--- src/rtl/spi_xfer_ctrl.sv ---
// spi_xfer_ctrl: CPU-side SPI transaction sequencer with TX/RX FIFOs and chip-select framing
module spi_xfer_ctrl #(
    parameter int W_Data = 32,
    parameter int Depth  = 4,
    parameter int W_Ptr  = 2
) (
    input  logic              clk,
    input  logic              rst,
    input  logic              wr_en,
    input  logic [W_Data-1:0] wr_data,
    output logic              tx_full,
    input  logic              rd_en,
    output logic [W_Data-1:0] rd_data,
    output logic              rx_empty,
    output logic              rx_overflow,
    input  logic              clr_ovf,
    output logic              busy,
    output logic              cs_n,
    output logic              transmit_start,
    output logic [W_Data-1:0] data_to_transmit,
    input  logic              transmit_ready,
    output logic              receive_start,
    input  logic              receive_ready,
    input  logic [W_Data-1:0] data_in
);
    typedef enum logic [2:0] {IDLE, SETUP, LAUNCH, ARM, SHIFT, CAPTURE, GAP} state_t;
    localparam logic [W_Ptr:0] FULL = (W_Ptr+1)'(Depth);
    state_t state, state_nx;
    logic [W_Data-1:0] tx_mem [Depth];
    logic [W_Data-1:0] rx_mem [Depth];
    logic [W_Ptr-1:0] tx_wp, tx_rp, rx_wp, rx_rp;
    logic [W_Ptr:0] tx_cnt, rx_cnt;
    logic tx_empty, rx_full, tx_push, tx_pop, rx_push, rx_pop, ovf_set;
    assign tx_full  = tx_cnt == FULL;
    assign tx_empty = tx_cnt == '0;
    assign rx_full  = rx_cnt == FULL;
    assign rx_empty = rx_cnt == '0;
    assign rd_data  = rx_mem[rx_rp];
    assign busy     = state != IDLE || !tx_empty;
    // A full TX FIFO still accepts a word when the head leaves in the same cycle
    assign tx_push  = wr_en && (!tx_full || tx_pop);
    assign rx_pop   = rd_en && !rx_empty;
    // A CPU read in the CAPTURE cycle frees the slot the received word needs
    assign rx_push  = state == CAPTURE && (!rx_full || rx_pop);
    assign ovf_set  = state == CAPTURE && rx_full && !rx_pop;
    // FSM state register
    always_ff @(posedge clk or posedge rst) begin
        if (rst) state <= IDLE;
        else state <= state_nx;
    end
    // Next-state decode; the TX pop happens on the IDLE->SETUP transition
    always_comb begin
        state_nx = state;
        tx_pop   = 1'b0;
        case (state)
            IDLE: begin
                if (!tx_empty && transmit_ready && receive_ready) begin
                    tx_pop   = 1'b1;
                    state_nx = SETUP;
                end
            end
            SETUP:   state_nx = LAUNCH;
            LAUNCH:  state_nx = ARM;
            ARM:     state_nx = transmit_ready ? ARM : SHIFT;
            SHIFT:   state_nx = (transmit_ready && receive_ready) ? CAPTURE : SHIFT;
            CAPTURE: state_nx = GAP;
            GAP:     state_nx = IDLE;
            default: state_nx = IDLE;
        endcase
    end
    // FIFO storage; contents need no reset since pointers define validity
    always_ff @(posedge clk) begin
        if (tx_push) tx_mem[tx_wp] <= wr_data;
        if (rx_push) rx_mem[rx_wp] <= data_in;
    end
    // FIFO pointers and occupancy counters
    always_ff @(posedge clk or posedge rst) begin
        if (rst) begin
            tx_wp  <= '0;
            tx_rp  <= '0;
            tx_cnt <= '0;
            rx_wp  <= '0;
            rx_rp  <= '0;
            rx_cnt <= '0;
        end else begin
            if (tx_push) tx_wp <= tx_wp + 1'b1;
            if (tx_pop) tx_rp <= tx_rp + 1'b1;
            if (rx_push) rx_wp <= rx_wp + 1'b1;
            if (rx_pop) rx_rp <= rx_rp + 1'b1;
            tx_cnt <= tx_cnt + (W_Ptr+1)'(tx_push) - (W_Ptr+1)'(tx_pop);
            rx_cnt <= rx_cnt + (W_Ptr+1)'(rx_push) - (W_Ptr+1)'(rx_pop);
        end
    end
    // Registered SPI-side outputs decoded from the upcoming state; overflow set beats clear
    always_ff @(posedge clk or posedge rst) begin
        if (rst) begin
            cs_n             <= 1'b1;
            transmit_start   <= 1'b0;
            receive_start    <= 1'b0;
            data_to_transmit <= '0;
            rx_overflow      <= 1'b0;
        end else begin
            cs_n             <= !(state_nx inside {SETUP, LAUNCH, ARM, SHIFT, CAPTURE});
            transmit_start   <= state_nx == LAUNCH;
            receive_start    <= state_nx == LAUNCH;
            if (tx_pop) data_to_transmit <= tx_mem[tx_rp];
            rx_overflow      <= ovf_set || (rx_overflow && !clr_ovf);
        end
    end
endmodule

--- config.mk ---
export PLATFORM = ihp-sg13g2
export DESIGN_NAME = spi_xfer_ctrl
export DESIGN_NICKNAME = d
export VERILOG_FILES = /design/src/rtl/spi_xfer_ctrl.sv
export SDC_FILE = /design/constraint.sdc
export NUM_CORES = 1
export LEC_CHECK = 0
export BUFFER_PORTS_ARGS = -buffer_cell sg13g2_buf_4
export CORE_MARGIN = 24
export CORE_UTILIZATION = 38
export CTS_CLUSTER_SIZE = 7
export DETAILED_ROUTE_END_ITERATION = 10
export GPL_TIMING_DRIVEN = 0
export PLACE_DENSITY = 0.66
export RECOVER_POWER = 25
export SLEW_MARGIN = 20
export SYNTH_ARGS = -nofsm -noshare
export SYNTH_HDL_FRONTEND = slang
export SYNTH_SLANG_ARGS = --single-unit
--- constraint.sdc ---
create_clock -name clk -period 5.1 [get_ports clk]
set_clock_uncertainty 0.15 [all_clocks]
set_input_delay 1.275 -clock clk [delete_from_list [all_inputs] [get_ports clk]]
set_output_delay 1.275 -clock clk [all_outputs]
set_load 0.01 [all_outputs]
== Yosys cells after proc, flatten, opt, wreduce, memory -nomap -nowiden ==
Memory sizes are Yosys's and may differ from the RTL's. A register that Yosys moved wholly into a read port is not among the register bits.
Cells that the tools add are included.

* Register bits: 20
* Memory bits (writable): 256
* Bits of input ports: 71
* Output and inout bits: 71
* Logic and storage cells: 67
* Memories kept: 2

{| class="wikitable"
|+ Memories
! memory !! depth !! bits a word !! read ports !! clocked after memory_dff !! wr ports !! RTL line !! text
|-
| rx_mem || 4 || 32 || 1 || 0 || 1 || 30 || <nowiki>logic [W_Data-1:0] rx_mem [Depth];</nowiki>
|-
| tx_mem || 4 || 32 || 1 || 1 || 1 || 29 || <nowiki>logic [W_Data-1:0] tx_mem [Depth];</nowiki>
|}

* Add/subtract/negate cells: 8
* Eq/ne operators: 12
* Multiplexer cells: 10
* Reductions and logical operators: 25

{| class="wikitable"
|+ Operators by type and width
! cell !! number
|-
| 3-bit == test (second input constant) || 6
|-
| 3-bit case mux with 6 select lines || 1
|-
| 3-bit by 2-bit == test with 1-bit output (second input constant) || 4
|-
| 1-bit logical AND || 9
|-
| 3-bit zero test || 3
|-
| 2-bit by 1-bit adder with 2-bit output (second input constant) || 4
|-
| 1-bit zero test || 7
|-
| 1-bit two-way mux || 7
|-
| 3-bit by 1-bit adder with 3-bit output || 2
|-
| 3-bit by 1-bit == test with 1-bit output (second input constant) || 2
|-
| 3-bit two-way mux || 2
|-
| 3-bit by 1-bit subtractor with 3-bit output || 2
|-
| 5-bit nonzero test || 1
|-
| 1-bit logical OR || 4
|-
| 3-bit nonzero test || 1
|}

== Longest topological paths before layout ==
Gate-level depths: netlist of the first run.

* Word-level depth: 10
* Mapped depth: 8
* Gate-level depth less buffers: 5

== Worst setup path before layout of the first run ==
OpenSTA, ideal clock, no wires.

* Path type: input to register
* From: input port rd_en
* To: memory rx_mem[0][10]
* Setup time: 0.122 ns
* Arrival time: 2.088 ns
* Data required time: 4.828 ns
* Setup slack: 2.740 ns
* Cell stages on the path: 6
* Buffers on the path: 2
* Cells stage by stage: buf_2 nor2b_1 a21o_1 nor3_2 buf_8 mux2_1

* Cells in the longest elaborated chain, start to end: 5

{| class="wikitable"
|+ Ends and longest elaborated chain
! item !! RTL line !! text
|-
| start, declared || 12 || <nowiki>input logic rd_en,</nowiki>
|-
| 1-bit logical AND || 42 || <nowiki>assign rx_pop = rd_en && !rx_empty;</nowiki>
|-
| 1-bit logical OR || 44 || <nowiki>assign rx_push = state == CAPTURE && (!rx_full || rx_pop);</nowiki>
|-
| 1-bit logical AND || 44 ||
|-
| 1-bit two-way mux || 74 || <nowiki>if (rx_push) rx_mem[rx_wp] <= data_in;</nowiki>
|-
| 1-bit two-way mux (not written as such) || 74 ||
|-
| end, declared || 30 ||
|}

Every way passes these cells.

== Worst setup path in the final report of the first run ==
* From: register rx_rp[0]
* To: output port rd_data[4]

* Cells in the longest elaborated chain, start to end: 1

{| class="wikitable"
|+ Ends and longest elaborated chain
! item !! RTL line !! text
|-
| start, declared || 31 || <nowiki>logic [W_Ptr-1:0] tx_wp, tx_rp, rx_wp, rx_rp;</nowiki>
|-
| start signal, assigned || 89 || <nowiki>if (rx_pop) rx_rp <= rx_rp + 1'b1;</nowiki>
|-
| memory 4 x 32 bit || n/a ||
|-
| end, declared || 13 || <nowiki>output logic [W_Data-1:0] rd_data,</nowiki>
|}

Every way passes these cells.

==> results of run 1 <==
## cell type report
| cell class | instances | area, um2 | share of cell area |
|---|---|---|---|
| tie | 256 | 1858 | 0.05994 |
| inverter | 10 | 56.25 | 0.001814 |
| timing repair buffer | 193 | 2243 | 0.07234 |
| sequential | 308 | 15090 | 0.4867 |
| multi-input combinational | 447 | 8647 | 0.2790 |
| buffer | 60 | 716.7 | 0.02312 |
| clock buffer | 57 | 2390 | 0.07709 |
## final timing paths
kind | cells past startpoint | to
max | 5 | rd_data[4]
max in group asynchronous | 5 | cs_n
min | 1 | data_to_transmit[9]
min in group asynchronous | 3 | tx_wp[1]
min reg2reg | 1 | data_to_transmit[9]
max reg2reg | 9 | rx_mem[0][4]
## where the power goes
part	switching [W]	internal, W
Sequential	0.000361	0.00477
Combinational	0.000896	0.00161
Clock	0.000749	0.00149
Total	0.00200	0.00787
## metrics by stage
step	cell area (um2)	total power (W)	cells	setup WS, ns
after floorplan	26470	0.006817	1081	2.557
after CTS	31270	0.01002	1331	1.803
after global placement	28500	0.007661	1221	1.782
after global routing	31000	0.01028	1331	1.734
after detailed placement	28880	0.007762	1274	2.123
final	31000	0.009872	1331	1.863
## cells in the final DEF, fill, tap and decap left out, types with 5 or more instances in the layout
cell type / instances
dfrbpq_1: 308
mux2_1: 290
tiehi: 256
buf_4: 113
buf_1: 107
mux4_1: 64
buf_16: 49
buf_8: 19
o21ai_1: 14
buf_2: 11
nand2_1: 10
dlygate4sd2_1: 10
nor3_1: 9
inv_1: 9
xnor2_1: 7
nor2b_1: 6
a21oi_1: 6
nand2b_1: 6
nor2_1: 5
## sequential cells by signal, summed over array words and instances, names as in the netlist
signal / count
rx_cnt: 3
rx_rp: 2
cs_n: 1
tx_cnt: 3
tx_mem: 128
tx_wp: 2
rx_wp: 2
rx_overflow: 1
tx_rp: 2
receive_start: 1
data_to_transmit: 32
rx_mem: 128
state: 3
## kinds of logic after synthesis
| logic type | share of synthesized area |
|---|---|
| DFF | 0.6130 |
| and+or+nand+nor | 0.02174 |
| muxes | 0.3128 |
| AOI/OAI and AO/OA | 0.01091 |
| xor gates and xnor gates | 0.006486 |
| other | 0.0002948 |
| buffers and inverters | 0.03479 |
## metal layers
layer	vias to the layer above	GRT usage
Metal5	-	0
Metal4	0	0.0009176
Metal3	35	0.1058
Metal2	3491	0.1512
Metal1	4116	-
## worst register-to-register path, delay by kind of cell (launching register included)
kind                   cells  stage delay [ns]
AOI/OAI and AO/OA          1             0.13
buffers and inverters      5             1.26
DFF                        1             0.17
muxes                      1             0.23
and+or+nand+nor            2             0.66
==> reports/qor.csv, run 1 <==
metric,value,unit
status,completed,
top sig layer,Metal4,
chip width,302.5,um
max-fanout violation count,0,
DR WL/cell,33.59,um
pin count of the biggest net entering global routing,9,
Worst Hold Launch,data_to_transmit[9],
Total Nets Final,1400,
postcts setup bufs,0,
type of the worst setup path,reg2out,
Metal4 wire length,318,um
Final Wtd Congestion,0.4978,
worst vdd rail ir drop,3.113,mV
leak pwr,2274,nW
Worst Path Buf+Inv,4,
TritonCTS Buffers,53,
worst min path class,reg2reg,
clock buffer depth,3,
Hold WS,0.1620,ns
startpoint types,flip-flop,
unique cell type count in the Yosys netlist,35,
R2R Path Start,state[0],
GRT Residual Overflow,0,
RSZ-0062 raised after global routing,false,
Remaining DRCs,0,
fillcell total,3378,
fmax,309.0,MHz
Synth area leaders,"dfrbpq_1 61%, mux2_1 21%, mux4_1 9.9%, buf_8 1.1%, buf_4 0.94%",
Fin. Hold Viols,0,
Total GRT Usage,0.06340,
Worst-Skew Late Latency,0.32,ns
final period utilization,0.6346,
Period minus WS final,3.237,ns
sequential fraction of the synthesis area,0.6130,
cts hold-fix bufs,0,
Worst path max stage delay,0.42,ns
# port buffers,140,
Resized cells post-CTS,0,
Synth Register Bits,308,
CP Data Arrival Time,1.81,ns
most common cell in the synthesized netlist,dfrbpq_1,
"Max FO, Critical Path",8,
Syn Std Cell Area,24620,um2
crit path from,rx_rp[0],
site row count,66,
cell mode on critical path,buf_1,
Final Util,0.4884,
DR WL Metal3,20420,um
area grow syn2layout,25.93,%
Final Slew Violations,0,
Slew headroom,0.7205,
first-pass GRT wire length,67480,um
Critical-path top delay cell,buf_1,
total clock sinks,308,
H-tree Lvls,3,
number of global-route vias before repair,8822,
Root Buffer,buf_8,
Vias/cell,5.742,
slew of the pin with the lowest slew margin,0.7007,ns
Power Density,318.5,nW/um2
Antenna diodes,0,
drt first-iter violations,259,
reg2reg setup slack,2.37,ns
Synth Area per Inst,29.80,um2
clk slew on worst S/H paths,0.02,ns
yosys warns,1,
Routed Antenna Nets,0,
Final Setup Violations,0,
Worst EP required,3.67,ns
Post-DP HPWL,33510,um
Synth Instances,826,
largest area contributor in the netlist,dfrbpq_1,
share of layout cells above drive strength 1,0.1488,
Die H,302.5,um
Metal2 WL,23970,um
Ports,142,
DR pass1 iterations,4,
core area,63470,um2
CTS tree,built,
max-capacitance violation count,0,
Detailed Route WL,44710,um
Synth top cells by count,"308 x dfrbpq_1, 290 x mux2_1, 64 x mux4_1",
crit-path cells,buf_1 -> buf_2 -> buf_1 -> mux4_1 -> buf_4,
tap cells,0,
initial antenna violation count,0,
vias,7642,
Synth top area share,0.6130,
Setup TNS Final,0,ns
CP endpoint kind,primary output,
ys flop type,dfrbpq_1,
CP top delay family,buffers and inverters,
die area,91520,um2
Initial Util,0.3879,
(Power assumes the default switching activity.)
==> run 2, diff against run 1 <==
--- a/config.mk
+++ b/config.mk
@@ -5,6 +5,7 @@
 export SDC_FILE = /design/constraint.sdc
 export NUM_CORES = 1
 export LEC_CHECK = 0
+export ABC_AREA = 1
 export BUFFER_PORTS_ARGS = -buffer_cell sg13g2_buf_4
 export CORE_MARGIN = 24
 export CORE_UTILIZATION = 38
==> constraint.sdc (replaced) <==
create_clock -name clk -period 3 [get_ports clk]
set_clock_uncertainty 0.15 [all_clocks]
set_input_delay 0.75 -clock clk [delete_from_list [all_inputs] [get_ports clk]]
set_output_delay 0.75 -clock clk [all_outputs]
set_load 0.01 [all_outputs]
==> run 2 against run 1 <==
Against the previous run:
- register-to-register slack got worse by 1.7 ns
- largest cell class unchanged
- final cell count rose by 53%
- synthesized area is 4.9% higher
- non-clock buffer count rose by 103
- combinational power rose by 79%
- die area is 4.2% higher
- critical path depth increased by 4
- sequential power rose by 66%
- highest routed layer is now Metal5
- critical endpoint is now rd_data[16]
- global-route usage rose by 1.6 points
- clock power is 69% higher
==> reports/qor.csv, run 2 <==
metric,value,unit,change
Setup TNS Final,0,ns,unchanged
DR pass1 iterations,4,,unchanged
crit-path cells,buf_1 -> inv_1 -> buf_1 -> buf_1 -> buf_1 -> buf_1 -> nand2_1 -> a22oi_1 -> buf_4,,
drt first-iter violations,531,,+110%
Detailed Route WL,58470,um,+31%
Worst EP required,2.10,ns,-1.57 ns
Worst Hold Launch,rx_mem[3][0],,
CP top delay family,buffers and inverters,,
registers with the most flip-flops,"rx_mem: 128 flops, tx_mem: 128 flops, data_to_transmit: 32 flops",,
CP endpoint kind,primary output,,
clock buffer depth,3,,unchanged
most common cell in the synthesized netlist,o21ai_1,,
Synth Instances,1476,,+79%
Syn Std Cell Area,25830,um2,+4.9%
Post-DP HPWL,45870,um,+37%
clk slew on worst S/H paths,0.03,ns,about the same
Resized cells post-CTS,0,,unchanged
worst r2r dst,tx_mem[3][4],,
Worst-Skew Late Latency,0.33,ns,about the same
R2R Path Start,state[1],,
"Max FO, Critical Path",8,,unchanged
Final Setup Violations,0,,unchanged
unique cell type count in the Yosys netlist,28,,-20%
WHS Path Cells,2,,+1
worst min path class,reg2reg,,
Cell Count Post-Placement,1981,,+55%
cell mode on critical path,buf_1,,
TritonCTS Buffers,53,,unchanged
Synth Area per Inst,17.50,um2,-41%
largest area contributor in the netlist,dfrbpq_1,,
postcts setup bufs,0,,unchanged
fillcell total,3812,,+13%
share of layout cells above drive strength 1,0.1094,,-0.03934
number of global-route vias before repair,12130,,+37%
"most common cell after layout, fill and taps aside",o21ai_1,,
slew of the pin with the lowest slew margin,0.3742,ns,-0.3266 ns
Power Density,512.8,nW/um2,+61%
Initial Util,0.3856,,-0.002247
reg2reg setup slack,0.69,ns,-1.68 ns
Final Wtd Congestion,0.5013,,+0.70%
die area,95320,um2,+4.2%
area grow syn2layout,26.69,%,
Total Nets Final,2107,,+51%
worst vdd rail ir drop,26.97,mV,+770%
Antenna diodes,0,,unchanged
chip width,308.7,um,+2.1%
Vias/cell,5.651,,-1.6%
core area,66990,um2,+5.6%
CP Data Arrival Time,1.82,ns,about the same
type of the worst setup path,reg2out,,
Die H,308.7,um,+2.1%
Critical-path top delay cell,a22oi_1,,
leak pwr,2358,nW,+3.7%
Synth top cells by count,"357 x o21ai_1, 338 x nand2_1, 308 x dfrbpq_1",,
pin count of the biggest net entering global routing,9,,unchanged
max-capacitance violation count,0,,unchanged
Final Slew Violations,0,,unchanged
GRT Residual Overflow,0,,unchanged
# port buffers,141,,+0.71%
yosys warns,1,,unchanged
hold-critical path endpoint,rx_mem[3][0],,
DR WL/cell,28.69,um,-15%
status,completed,,
total clock sinks,308,,unchanged
fmax,368.0,MHz,
cts hold-fix bufs,0,,unchanged
Period minus WS final,2.717,ns,
sequential fraction of the synthesis area,0.5841,,-0.02886
cell count of the worst reg-to-reg path,13,,+4
Fin. Hold Viols,0,,unchanged
Synth area leaders,"dfrbpq_1 58%, o21ai_1 13%, nand2_1 9.5%, buf_8 2.6%, inv_1 2.5%",,
Worst Path Buf+Inv,7,,+3
Synth top area share,0.5841,,-0.02886
Routed Antenna Nets,0,,unchanged
final period utilization,0.9058,,
Total GRT Usage,0.07925,,+0.01585
most frequent cells in the layout,"357 x o21ai_1, 339 x nand2_1, 308 x dfrbpq_1",,
site row count,68,,+3.0%
Worst path max stage delay,0.24,ns,-0.18 ns
Root Buffer,buf_8,,
H-tree Lvls,3,,unchanged
startpoint types,flip-flop,,
Ports,142,,unchanged
ys flop type,dfrbpq_1,,
initial antenna violation count,0,,unchanged
Slew headroom,0.8508,,+0.1302
max-fanout violation count,0,,unchanged
first-pass GRT wire length,87130,um,+29%
vias,11520,,+51%
tap cells,0,,unchanged
Post-Layout Cell Count,2038,,+53%
CTS tree,built,,
Remaining DRCs,0,,unchanged
Synth Register Bits,308,,unchanged
RSZ-0062 raised after global routing,false,,
[run 2: routing by layer]
layer   GRT usage  wire length, um  up-vias
Metal2     0.1888            30020     5284
Metal5          0                2        -
Metal4   0.003017             1757        2
Metal1          -                -     6010
Metal3     0.1311            26690      221
[run 2: power by group]
group / switching [W] / internal (W)
combinational: 0.00259 / 0.00190
sequential: 0.000531 / 0.00798
clock: 0.00126 / 0.00253
total: 0.00438 / 0.0124
[run 2: kinds of logic after synthesis]
group                  share of synthesized area
AND/OR/NAND/NOR                           0.1162
other                                  0.0002810
buffers and inverters                    0.08983
flip-flops                                0.5841
AO/OA/AOI/OAI                             0.1781
multiplexers                             0.02248
XOR/XNOR                                0.008990
[run 2: tightest hold or removal path, stage by stage, from the launching register on]
cell	delay, ns
dfrbpq_1	0.17
nand2_1	0.04
o21ai_1	0.04
[run 2: worst max path at each step]
stage | startpoint | end | slack [ns] | cells after the start
3_3_place_gp | rst | data_to_transmit[31] | 0.22 | 2
6_report | rx_rp[0] | rd_data[16] | 0.28 | 9
2_1_floorplan | rst | cs_n | 0.98 | 1
5_1_grt | rx_rp[0] | rd_data[16] | 0.13 | 9
3_5_place_dp | transmit_ready | tx_mem[3][8] | 0.34 | 13
4_1_cts | rx_rp[0] | rd_data[16] | 0.28 | 9
[run 2: cell type report]
type,count,area [um2],share of cell area
Sequential cell,308,15090,0.4610
Multi-Input combinational cell,939,8406,0.2568
Timing Repair Buffer,250,2693,0.08227
Clock buffer,57,2390,0.07301
Tie cell,256,1858,0.05677
Buffer,106,1622,0.04956
Inverter,122,671.3,0.02051
[run 2: metrics by stage]
stage,power (W),setup WS [ns],hold WS (ns),area [um2],util
after floorplan,0.01112,0.9820,0.1167,27680,-
after global placement,0.01280,0.2228,0.1272,29730,0.4438
after detailed placement,0.01315,0.3394,0.1306,30520,0.4556
after CTS,0.01697,0.2785,0.1393,32910,0.4913
after global routing,0.01758,0.1339,0.1497,32730,0.4885
final,0.01678,0.2825,0.1352,32730,0.4885
==> run 3, diff against run 2 <==
--- a/config.mk
+++ b/config.mk
@@ -8,11 +8,11 @@
 export ABC_AREA = 1
 export BUFFER_PORTS_ARGS = -buffer_cell sg13g2_buf_4
 export CORE_MARGIN = 24
-export CORE_UTILIZATION = 38
+export CORE_UTILIZATION = 59
 export CTS_CLUSTER_SIZE = 7
 export DETAILED_ROUTE_END_ITERATION = 10
 export GPL_TIMING_DRIVEN = 0
-export PLACE_DENSITY = 0.66
+export PLACE_DENSITY = 0.91
 export RECOVER_POWER = 25
 export SLEW_MARGIN = 20
 export SYNTH_ARGS = -nofsm -noshare
==> run 3 against run 2 <==
Against the previous run:
- non-clock buffer count down 1
- register-to-register slack worse by 0.06 ns
- critical endpoint is now rd_data[26]
- total power up 1.9%
- critical path depth unchanged
- via count up 13%
- largest cell class unchanged
==> reports/qor.csv, run 3 (synthesis gave the netlist of run 2 again) <==
metric,value,unit,change
status,completed,,
worst min path class,reg2reg,,
Resized cells post-CTS,0,,unchanged
Final Wtd Congestion,0.5401,,+7.7%
Finished Cell Area,32690,um2,-0.12%
crit path from,rx_rp[0],,
Final Slew Violations,0,,unchanged
first-pass GRT wire length,96200,um,+10%
vias,12970,,+13%
reg2reg setup slack,0.63,ns,-0.06 ns
max-capacitance violation count,0,,unchanged
Remaining DRCs,0,,unchanged
leak pwr,906.9,nW,-62%
pin count of the biggest net entering global routing,9,,unchanged
area of the multi-input gates,8402,um2,about the same
pre-CTS setup slack,0.3719,ns,+0.03256 ns
registers with the most flip-flops,"rx_mem: 128 flops, tx_mem: 128 flops, data_to_transmit: 32 flops",,
DR WL/cell,31.64,um,+10%
site row count,54,,-21%
startpoint types,flip-flop,,
most frequent cells in the layout,"357 x o21ai_1, 339 x nand2_1, 308 x dfrbpq_1",,
R2R Path Start,state[1],,
cell count of the worst reg-to-reg path,15,,+2
Post-DP Area,30510,um2,about the same
Period minus WS final,2.693,ns,-0.02449 ns
postcts setup bufs,0,,unchanged
FF+latch area,15090,um2,unchanged
area grow syn2layout,26.53,%,
type of the worst setup path,reg2out,,
Setup TNS Final,0,ns,unchanged
Ports,142,,unchanged
worst r2r dst,tx_mem[1][20],,
core area,42620,um2,-36%
Total Nets Final,2106,,-0.047%
fillcell total,1565,,-59%
total clock sinks,308,,unchanged
Power Density,523.2,nW/um2,+2.0%
"most common cell after layout, fill and taps aside",o21ai_1,,
fmax,371.3,MHz,+0.91%
Total GRT Usage,0.1267,,+0.04742
chip width,257.3,um,-17%
Slew headroom,0.8393,,-0.01143
Antenna diodes,0,,unchanged
CP Data Arrival Time,1.79,ns,-0.03 ns
final period utilization,0.8977,,-0.008164
number of global-route vias before repair,12620,,+4.0%
Fin. Hold Viols,0,,unchanged
Routed Antenna Nets,0,,unchanged
Vias/cell,6.369,,+13%
clk slew on worst S/H paths,0.03,ns,about the same
initial antenna violation count,0,,unchanged
Hold WS,0.1393,ns,+0.004047 ns
# port buffers,141,,unchanged
Post-DP HPWL,45990,um,+0.28%
Final Setup Violations,0,,unchanged
H-tree Lvls,3,,unchanged
slew of the pin with the lowest slew margin,0.4028,ns,+0.02866 ns
CTS tree,built,,
DR pass1 iterations,5,,+1
Detailed Route WL,64450,um,+10%
RSZ-0062 raised after global routing,false,,
Worst EP required,2.10,ns,about the same
Die H,257.3,um,-17%
critical path endpoint,rd_data[26],,
clock buffer depth,3,,unchanged
max-fanout violation count,0,,unchanged
worst vdd rail ir drop,11.02,mV,-59%
drt first-iter violations,1294,,+140%
Initial Util,0.6061,,+0.2205
Worst-Skew Late Latency,0.32,ns,about the same
CP endpoint kind,primary output,,
tap cells,0,,unchanged
share of layout cells above drive strength 1,0.1090,,-0.0004372
GRT Residual Overflow,0,,unchanged
post-route setup slack,0.3070,ns,+0.02449 ns
cts hold-fix bufs,0,,unchanged
die area,66180,um2,-31%
TritonCTS Buffers,53,,unchanged
"Max FO, Critical Path",8,,unchanged
Root Buffer,buf_8,,
## run 3: changes by cell type in the layout (fill, tap and decap cells not counted)
cell	change
nor2b_2	+1
nor3_2	-1
buf_4	-1
nor2b_1	-1
buf_1	+3
nor3_1	+1
dlygate4sd2_1	-3
## run 3: worst min path at each step
stage | start | end | slack, ns | cells past startpoint
finish | rx_mem[2][6] | rx_mem[2][6] | 0.14 | 2
global placement | tx_mem[1][15] | tx_mem[1][15] | 0.13 | 2
CTS | rx_mem[3][4] | rx_mem[3][4] | 0.14 | 2
floorplan | tx_mem[2][8] | tx_mem[2][8] | 0.12 | 2
global route | rx_mem[3][1] | rx_mem[3][1] | 0.15 | 2
detailed placement | rx_mem[3][4] | rx_mem[3][4] | 0.13 | 2
## run 3: where the power goes
group / total (W) / switching [W] / internal (W)
logic: 0.00472 / 0.00282 / 0.00189
clock network: 0.00381 / 0.00128 / 0.00253
registers: 0.00858 / 0.000603 / 0.00798
total: 0.0171 / 0.00470 / 0.0124
## run 3: stage by stage
step	util	cells	power, W
5_1_grt	0.7670	2037	0.01775
3_5_place_dp	0.7160	1980	0.01319
3_3_place_gp	0.6976	1872	0.01267
2_1_floorplan	-	1731	0.01112
6_report	0.7670	2037	0.01710
4_1_cts	0.7720	2037	0.01713
## run 3: per-layer routing
metal,vias to the layer above,wire (um),track usage
Metal5,-,112,0.0001580
Metal1,6002,-,-
Metal2,6058,31460,0.3266
Metal3,904,26520,0.1817
Metal4,10,6361,0.01511
## run 3: critical path, cell delays in order (launching register included)
cell and delay (ns):
dfrbpq_1 0.17, buf_1 0.09, inv_1 0.05, buf_1 0.11, buf_1 0.19, buf_1 0.20
buf_1 0.25, nand2_1 0.11, a22oi_1 0.15, buf_4 0.14
## run 3: final cells by class
class / count / area share
plain buffers: 106 / 0.04940
inverters: 122 / 0.02054
clock buffers: 57 / 0.07310
multi-input cells: 939 / 0.2570
tie cells: 256 / 0.05684
repair buffers: 249 / 0.08148
flip-flops and latches: 308 / 0.4616
